### src/rtl/piezo_alert_arb_if.sv
// Alert arbiter <-> tune player handshake bundle.
// master = arbiter side, slave = alert sources plus tune player side.
interface piezo_alert_arb_if;
  logic       too_fast;
  logic       batt_low;
  logic       en_steer;
  logic       tune_busy;
  logic       tune_done;
  logic       tune_start;
  logic [1:0] tune_sel;
  logic       tune_abort;
  logic       active;
  logic       err_ack_to;

  modport master (
    input  too_fast, batt_low, en_steer, tune_busy, tune_done,
    output tune_start, tune_sel, tune_abort, active, err_ack_to
  );

  modport slave (
    output too_fast, batt_low, en_steer, tune_busy, tune_done,
    input  tune_start, tune_sel, tune_abort, active, err_ack_to
  );
endinterface

### src/rtl/piezo_alert_arb.sv
// Piezo alert arbiter: FAST > BATT > STEER with preemption, repeat scheduling,
// silence gaps and a start/busy/done handshake toward the tune player.
module piezo_alert_arb #(
  parameter bit fast_sim = 1'b0,
  parameter int ACK_TO   = 16
) (
  input logic               clk,
  input logic               rst_n,
  piezo_alert_arb_if.master bus
);
  localparam int REPEAT_CYC = fast_sim ? 15_000 : 150_000_000;
  localparam int GAP_CYC    = fast_sim ? 250 : 2_500_000;
  localparam int BATT_QUAL  = fast_sim ? 500 : 5_000_000;
  localparam int ACK_W      = $clog2(ACK_TO + 1);

  localparam logic [27:0]      REP_MAX  = 28'(REPEAT_CYC);
  localparam logic [22:0]      QUAL_MAX = 23'(BATT_QUAL);
  localparam logic [21:0]      GAP_LAST = 22'(GAP_CYC - 1);
  localparam logic [ACK_W-1:0] ACK_LAST = ACK_W'(ACK_TO - 1);

  localparam logic [1:0] SEL_NONE  = 2'b00;
  localparam logic [1:0] SEL_STEER = 2'b01;
  localparam logic [1:0] SEL_BATT  = 2'b10;
  localparam logic [1:0] SEL_FAST  = 2'b11;

  typedef enum logic [2:0] {IDLE, START, PLAY, ABORT, GAP} state_e;

  state_e           state_q;
  logic             tune_start_q, tune_abort_q, active_q, err_q;
  logic [1:0]       tune_sel_q, nxt_sel_q;
  logic [ACK_W-1:0] ack_cnt_q;
  logic [21:0]      gap_cnt_q;

  logic        en_steer_q, en_steer_d;
  logic [22:0] qual_cnt_q, qual_cnt_d;
  logic        batt_q, batt_d;
  logic        batt_hold_q, batt_hold_d;
  logic        steer_pend_q, steer_pend_d;
  logic        steer_hold_q, steer_hold_d;
  logic [27:0] rep_cnt_q, rep_cnt_d;

  logic       rep_hit, fast_req, batt_req, steer_req, start_now;
  logic [1:0] win, start_sel;

  // A source that already played waits for the repeat window before re-requesting.
  assign rep_hit   = (rep_cnt_q == REP_MAX);
  assign fast_req  = bus.too_fast;
  assign batt_req  = batt_q & (~batt_hold_q | rep_hit);
  assign steer_req = steer_pend_q | (steer_hold_q & bus.en_steer & rep_hit);
  assign win = fast_req ? SEL_FAST : batt_req ? SEL_BATT : steer_req ? SEL_STEER : SEL_NONE;

  always_comb begin
    start_now = 1'b0;
    start_sel = win;
    case (state_q)
      IDLE:  start_now = (win != SEL_NONE);
      ABORT: begin
        start_now = ~bus.tune_busy;
        start_sel = nxt_sel_q;
      end
      default: ;
    endcase
  end

  // rep_cnt loads 1 on the start edge so the hit lands one cycle before the
  // next start, making the start-to-start period exactly REPEAT_CYC.
  always_comb begin
    en_steer_d = bus.en_steer;
    qual_cnt_d = '0;
    if (bus.batt_low) qual_cnt_d = (qual_cnt_q == QUAL_MAX) ? qual_cnt_q : qual_cnt_q + 23'd1;
    batt_d       = bus.batt_low & (batt_q | (qual_cnt_d == QUAL_MAX));
    batt_hold_d  = batt_d & (batt_hold_q | (start_now & (start_sel == SEL_BATT)));
    steer_pend_d = bus.en_steer & (~en_steer_q |
                   (steer_pend_q & ~(start_now & (start_sel == SEL_STEER))));
    steer_hold_d = bus.en_steer & (steer_hold_q | (start_now & (start_sel == SEL_STEER)));
    rep_cnt_d    = start_now ? 28'd1 : (rep_hit ? rep_cnt_q : rep_cnt_q + 28'd1);
  end

  always_ff @(posedge clk or negedge rst_n) begin
    if (!rst_n) begin
      en_steer_q   <= 1'b0;
      qual_cnt_q   <= '0;
      batt_q       <= 1'b0;
      batt_hold_q  <= 1'b0;
      steer_pend_q <= 1'b0;
      steer_hold_q <= 1'b0;
      rep_cnt_q    <= '0;
    end else begin
      en_steer_q   <= en_steer_d;
      qual_cnt_q   <= qual_cnt_d;
      batt_q       <= batt_d;
      batt_hold_q  <= batt_hold_d;
      steer_pend_q <= steer_pend_d;
      steer_hold_q <= steer_hold_d;
      rep_cnt_q    <= rep_cnt_d;
    end
  end

  always_ff @(posedge clk or negedge rst_n) begin
    if (!rst_n) begin
      state_q      <= IDLE;
      tune_start_q <= 1'b0;
      tune_abort_q <= 1'b0;
      tune_sel_q   <= SEL_NONE;
      nxt_sel_q    <= SEL_NONE;
      active_q     <= 1'b0;
      err_q        <= 1'b0;
      ack_cnt_q    <= '0;
      gap_cnt_q    <= '0;
    end else begin
      tune_start_q <= start_now;
      tune_abort_q <= 1'b0;
      if (start_now) begin
        state_q    <= START;
        tune_sel_q <= start_sel;
        active_q   <= 1'b1;
        ack_cnt_q  <= '0;
      end else begin
        case (state_q)
          START:
            if (bus.tune_busy) state_q <= PLAY;
            else if (ack_cnt_q == ACK_LAST) begin
              err_q      <= 1'b1;
              tune_sel_q <= SEL_NONE;
              active_q   <= 1'b0;
              state_q    <= IDLE;
            end else ack_cnt_q <= ack_cnt_q + 1'b1;
          // A natural finish wins over a same-cycle preempt.
          PLAY:
            if (bus.tune_done) begin
              gap_cnt_q <= 22'd1;
              state_q   <= GAP;
            end else if (win > tune_sel_q) begin
              tune_abort_q <= 1'b1;
              nxt_sel_q    <= win;
              state_q      <= ABORT;
            end
          GAP:
            if (gap_cnt_q >= GAP_LAST) begin
              tune_sel_q <= SEL_NONE;
              active_q   <= 1'b0;
              state_q    <= IDLE;
            end else gap_cnt_q <= gap_cnt_q + 22'd1;
          default: ;
        endcase
      end
    end
  end

  assign bus.tune_start = tune_start_q;
  assign bus.tune_sel   = tune_sel_q;
  assign bus.tune_abort = tune_abort_q;
  assign bus.active     = active_q;
  assign bus.err_ack_to = err_q;
endmodule

### src/flat_wrapper.sv
// flat-port wrapper written by rule: the top's interface ports become plain ports
module piezo_alert_arb_flat 
#(
  parameter bit fast_sim = 1'b0,
  parameter int ACK_TO   = 16
)
  (clk, rst_n, bus_too_fast, bus_batt_low, bus_en_steer, bus_tune_busy, bus_tune_done, bus_tune_start, bus_tune_sel, bus_tune_abort, bus_active, bus_err_ack_to);
  piezo_alert_arb_if bus_i ();
  input logic clk;
  input logic rst_n;
  input wire logic [$bits(bus_i.too_fast)-1:0] bus_too_fast;
  input wire logic [$bits(bus_i.batt_low)-1:0] bus_batt_low;
  input wire logic [$bits(bus_i.en_steer)-1:0] bus_en_steer;
  input wire logic [$bits(bus_i.tune_busy)-1:0] bus_tune_busy;
  input wire logic [$bits(bus_i.tune_done)-1:0] bus_tune_done;
  output wire logic [$bits(bus_i.tune_start)-1:0] bus_tune_start;
  output wire logic [$bits(bus_i.tune_sel)-1:0] bus_tune_sel;
  output wire logic [$bits(bus_i.tune_abort)-1:0] bus_tune_abort;
  output wire logic [$bits(bus_i.active)-1:0] bus_active;
  output wire logic [$bits(bus_i.err_ack_to)-1:0] bus_err_ack_to;
  assign bus_i.too_fast = bus_too_fast;
  assign bus_i.batt_low = bus_batt_low;
  assign bus_i.en_steer = bus_en_steer;
  assign bus_i.tune_busy = bus_tune_busy;
  assign bus_i.tune_done = bus_tune_done;
  assign bus_tune_start = bus_i.tune_start;
  assign bus_tune_sel = bus_i.tune_sel;
  assign bus_tune_abort = bus_i.tune_abort;
  assign bus_active = bus_i.active;
  assign bus_err_ack_to = bus_i.err_ack_to;
  piezo_alert_arb #(.fast_sim(fast_sim), .ACK_TO(ACK_TO)) u_core (.clk(clk), .rst_n(rst_n), .bus(bus_i));
endmodule
### config.mk
export PLATFORM = asap7
export DESIGN_NAME = piezo_alert_arb_flat
export DESIGN_NICKNAME = d
export VERILOG_FILES = /design/src/rtl/piezo_alert_arb_if.sv /design/src/rtl/piezo_alert_arb.sv /design/src/flat_wrapper.sv
export SDC_FILE = /design/constraint.sdc
export NUM_CORES = 1
export LEC_CHECK = 0
export BUFFER_PORTS_ARGS = -buffer_cell BUFx2_ASAP7_75t_R
export CAP_MARGIN = 20
export CELL_PAD_IN_SITES_DETAIL_PLACEMENT = 1
export CELL_PAD_IN_SITES_GLOBAL_PLACEMENT = 1
export CORE_ASPECT_RATIO = 0.6
export CORE_MARGIN = 0.5
export CORE_UTILIZATION = 25
export CORNER = BC
export DETAILED_ROUTE_END_ITERATION = 8
export GPL_TIMING_DRIVEN = 1
export PLACE_DENSITY = 0.43
export SETUP_SLACK_MARGIN = 30.0
export SYNTH_ARGS = -nofsm -noshare
export SYNTH_HDL_FRONTEND = slang
export SYNTH_SLANG_ARGS = --single-unit
### constraint.sdc
# times in ps, capacitances in fF
create_clock -name clk -period 520 [get_ports clk]
set_clock_uncertainty 15 [all_clocks]
set_input_delay 78 -clock clk [delete_from_list [all_inputs] [get_ports clk]]
set_output_delay 78 -clock clk [all_outputs]
set_load 0.5 [all_outputs]
==> results.sh <==
export IMPL_grt_first_pass_wirelength_um=2810
export IMPL_cts_sinks=94
export IMPL_finalSetupViolCount=0
export IMPL_grt_max_degree=63
export IMPL_ir_drop_uv=2420
export IMPL_worst_setup_path_end_kind="flip-flop"
export IMPL_grt_pass1_vias=5057
export IMPL_cts_tree="built"
export IMPL_synth_comb_area_leader="simple AND/OR/NAND/NOR gates"
export IMPL_ys_types=34
export IMPL_hold_depth=1
export IMPL_place_hpwl_um=1270
export IMPL_cts_resized=0
export IMPL_chipWidth_um=23.9
export IMPL_grt_overflow=0
export IMPL_final_setup_tns_ps=0
export IMPL_start_util_pct=25.5
export IMPL_cts_buffers=9
export IMPL_synth_compound_area_share_pct=16.7
export IMPL_fillers=1592
export IMPL_postCtsHoldBufs=0
export IMPL_yosys_warnings=1
export IMPL_whs_ps=22.7
export IMPL_firstDrtPassIters=4
export IMPL_slew_viol_final=0
export IMPL_max_slew_margin_pct=30.9
export IMPL_rows=50
export IMPL_critPathKind="flip-flop to flip-flop"
export IMPL_wl_per_cell_um=2.43
export IMPL_cts_setup_buffers=0
export IMPL_place_gp_congestion=0.528
export IMPL_synth_area_leaders="DFFASRHQNx1, OAI21x1, AND3x1, NAND2x1, AND2x2"
export IMPL_io_pins=13
export IMPL_hold_viol=0
export IMPL_cts_max_level=3
export IMPL_period_share_pct=68.5
export IMPL_ys_ff_latch=94
export IMPL_fmax_mhz=2810
export IMPL_ys_seq_area_share_pct=45.1
export IMPL_r2r_worst_path_cells=8
export IMPL_area_growth_pct=11.6
export IMPL_vias=5463
export IMPL_fp_dieH_um=14.8
export IMPL_cts_root_buffer="BUFx8"
export IMPL_drt_iter0_drc=94
export IMPL_placedInstanceArea_um2=85.4
export IMPL_final_cells=739
export IMPL_min_period_ps=356
export IMPL_post_route_cell_area_um2=88.1
export IMPL_synth_top_area_cell="DFFASRHQNx1"
export IMPL_place_inst=724
export IMPL_nets=642
export IMPL_leakage_nw=40.4
export IMPL_cp_required_ps=533
export IMPL_routed_wl_um=1800
export IMPL_maxCapViolations=0
export IMPL_clockBufferDepth=2
export IMPL_synth_top_area_share_pct=45.1
export IMPL_start_kind="flip-flop"
export IMPL_min_path_type="flip-flop to flip-flop"
export IMPL_drive_above_1_share_pct=21.9
export IMPL_fin_total_pwr_uw=787
export IMPL_port_buffers=12
export IMPL_antenna_cells=0
export IMPL_arrival_ps=370
export IMPL_syn_area_um2=79.0
export IMPL_core_area_um2=309
export IMPL_powerDensity_nw_per_um2=8930
export IMPL_postRouteAntennaNets=0
export IMPL_synthSimpleGateAreaFrac_pct=29.0
export IMPL_synth_cells=539
export IMPL_clock_latency_ps=44
export IMPL_dieArea_um2=354
export IMPL_syn_avg_cell_area_um2=0.147
export IMPL_gr_usage_all_layers_pct=6.42
export IMPL_vias_per_cell=7.39
export IMPL_run_status="finished, final reports clean"
export IMPL_worstMarginPinSlew_ps=221
export IMPL_post_route_drc_count=0
export IMPL_synth_fa_ha_area_share_pct=0.166
export IMPL_synthXorXnorAreaFrac_pct=3.86
export IMPL_clk_pin_slew_ps=14
export IMPL_grt_setup_unrepaired="false"
export IMPL_path_max_fanout=22
synth_stat cells, drive strengths merged:
cell type and number:
NOR2 17, XOR2 10, AOI22 1, AND4 12, OAI21 32, OA22 2
OA31 5, NOR3 4, AND5 13, AO21 22, AO221 4, OA211 8
OR3 30, AOI211 1, XNOR2 9, OR2 20, OA21 19, AO22 3
OR4 27, OR5 11, AND2 32, AO31 4, AND3 37, BUF 23
AOI21 8, TIEHI 1, NAND2 34, INV 50, DFFASRHQN 94, MAJ 1
OAI22 1, NAND3 4
worst max-delay path, cell delays in order, from the launching register on:
cell and delay [ps]:
DFFASRHQNx1 59, AND4x1 25, AND5x1 33, AND4x1 39
OAI22x1 16, AO21x1 61, BUFx3 44, AO221x1 32
AOI22x1 12
kinds of logic (layout without fill, tap and decap cells):
| family | count (synthesis) | count (layout) |
|---|---|---|
| and+or+nand+nor | 241 | 241 |
| AOI/OAI and AO/OA | 110 | 110 |
| DFF | 94 | 94 |
| buffers and inverters | 73 | 80 |
| xor gates and xnor gates | 19 | 19 |
| adders and majority gates | 1 | 1 |
| other | 1 | 94 |
placed cells by master (no fill, tap or decap), types with 2 or more instances in the layout:
cell / count
AND2x2: 32
AND3x1: 37
AND4x1: 12
AND5x1: 13
AO21x1: 22
AO221x1: 4
AO22x1: 3
AO31x2: 4
AOI21x1: 8
BUFx12: 3
BUFx2: 12
BUFx3: 2
BUFx8: 11
DFFASRHQNx1: 94
INVx1: 50
NAND2x1: 34
NAND3x1: 4
NOR2x1: 17
NOR3x1: 4
OA211x2: 8
OA21x2: 19
OA22x2: 2
OA31x2: 5
OAI21x1: 32
OR2x2: 20
OR3x1: 30
OR4x1: 27
OR5x1: 11
TIEHIx1: 94
XNOR2x2: 9
XOR2x2: 10
flip-flops by register name, indices dropped and copies added, names as in the netlist:
register	cells
u_core.bus.err_ack_to	1
u_core.batt_q	1
u_core.ack_cnt_q	5
u_core.steer_pend_q	1
u_core.gap_cnt_q	22
u_core.en_steer_q	1
u_core.rep_cnt_q	28
u_core.bus.tune_abort	1
u_core.qual_cnt_q	23
u_core.nxt_sel_q	2
u_core.state_q	3
u_core.batt_hold_q	1
u_core.steer_hold_q	1
u_core.bus.tune_sel	2
u_core.bus.active	1
u_core.bus.tune_start	1
layer usage:
layer  track usage (%)  vias to the layer above  wire (µm)  share of wire (%)
M4                2.06                       24         80                4.5
M3                10.9                      163        766                 43
M5                1.45                        0         25                1.4
M1                   -                     2012          -                  -
M7                   0                        -          0                  0
M2                17.1                     3264        923                 51
M6                   0                        0          0                  0
power by group:
part	switching, mW	total, mW	internal [mW]
Sequential	0.0435	0.264	0.221
Clock	0.0973	0.233	0.135
Combinational	0.163	0.290	0.127
Total	0.304	0.787	0.483
final cells by class:
cell class	count	area (µm²)	share of cell area, %
repair buffers	15	1.20	1.36
multi-input cells	371	39.3	44.7
flip-flops and latches	94	35.6	40.5
inverters	50	2.19	2.48
clock buffers	14	2.62	2.98
well taps	100	2.92	3.31
tie cells	94	4.11	4.67
clock inverters	1	0.0875	0.0993
through the flow:
step,setup WS [ps],util (%)
floorplan,211,-
global placement,166,27.6
detailed placement,167,27.6
CTS,164,28.5
global route,151,28.5
finish,164,28.5
final timing paths:
| kind | startpoint | endpoint | slack, ps |
|---|---|---|---|
| worst max-delay path | u_core.rep_cnt_q[19]$_DFFE_PN0P_ | u_core.state_q[0]$_DFFE_PN0P_ | 164 |
| worst min register to register | u_core.bus.err_ack_to$_DFFE_PN0P_ | u_core.bus.err_ack_to$_DFFE_PN0P_ | 23 |
| worst max register to register | u_core.rep_cnt_q[19]$_DFFE_PN0P_ | u_core.state_q[0]$_DFFE_PN0P_ | 164 |
| min in group asynchronous | rst_n | u_core.rep_cnt_q[8]$_DFFE_PN0P_ | 66 |
| max in group asynchronous | rst_n | u_core.qual_cnt_q[3]$_DFF_PN0_ | 330 |
| worst min-delay path | u_core.bus.err_ack_to$_DFFE_PN0P_ | u_core.bus.err_ack_to$_DFFE_PN0P_ | 23 |
Note: power is estimated with default switching activity, not from simulation.
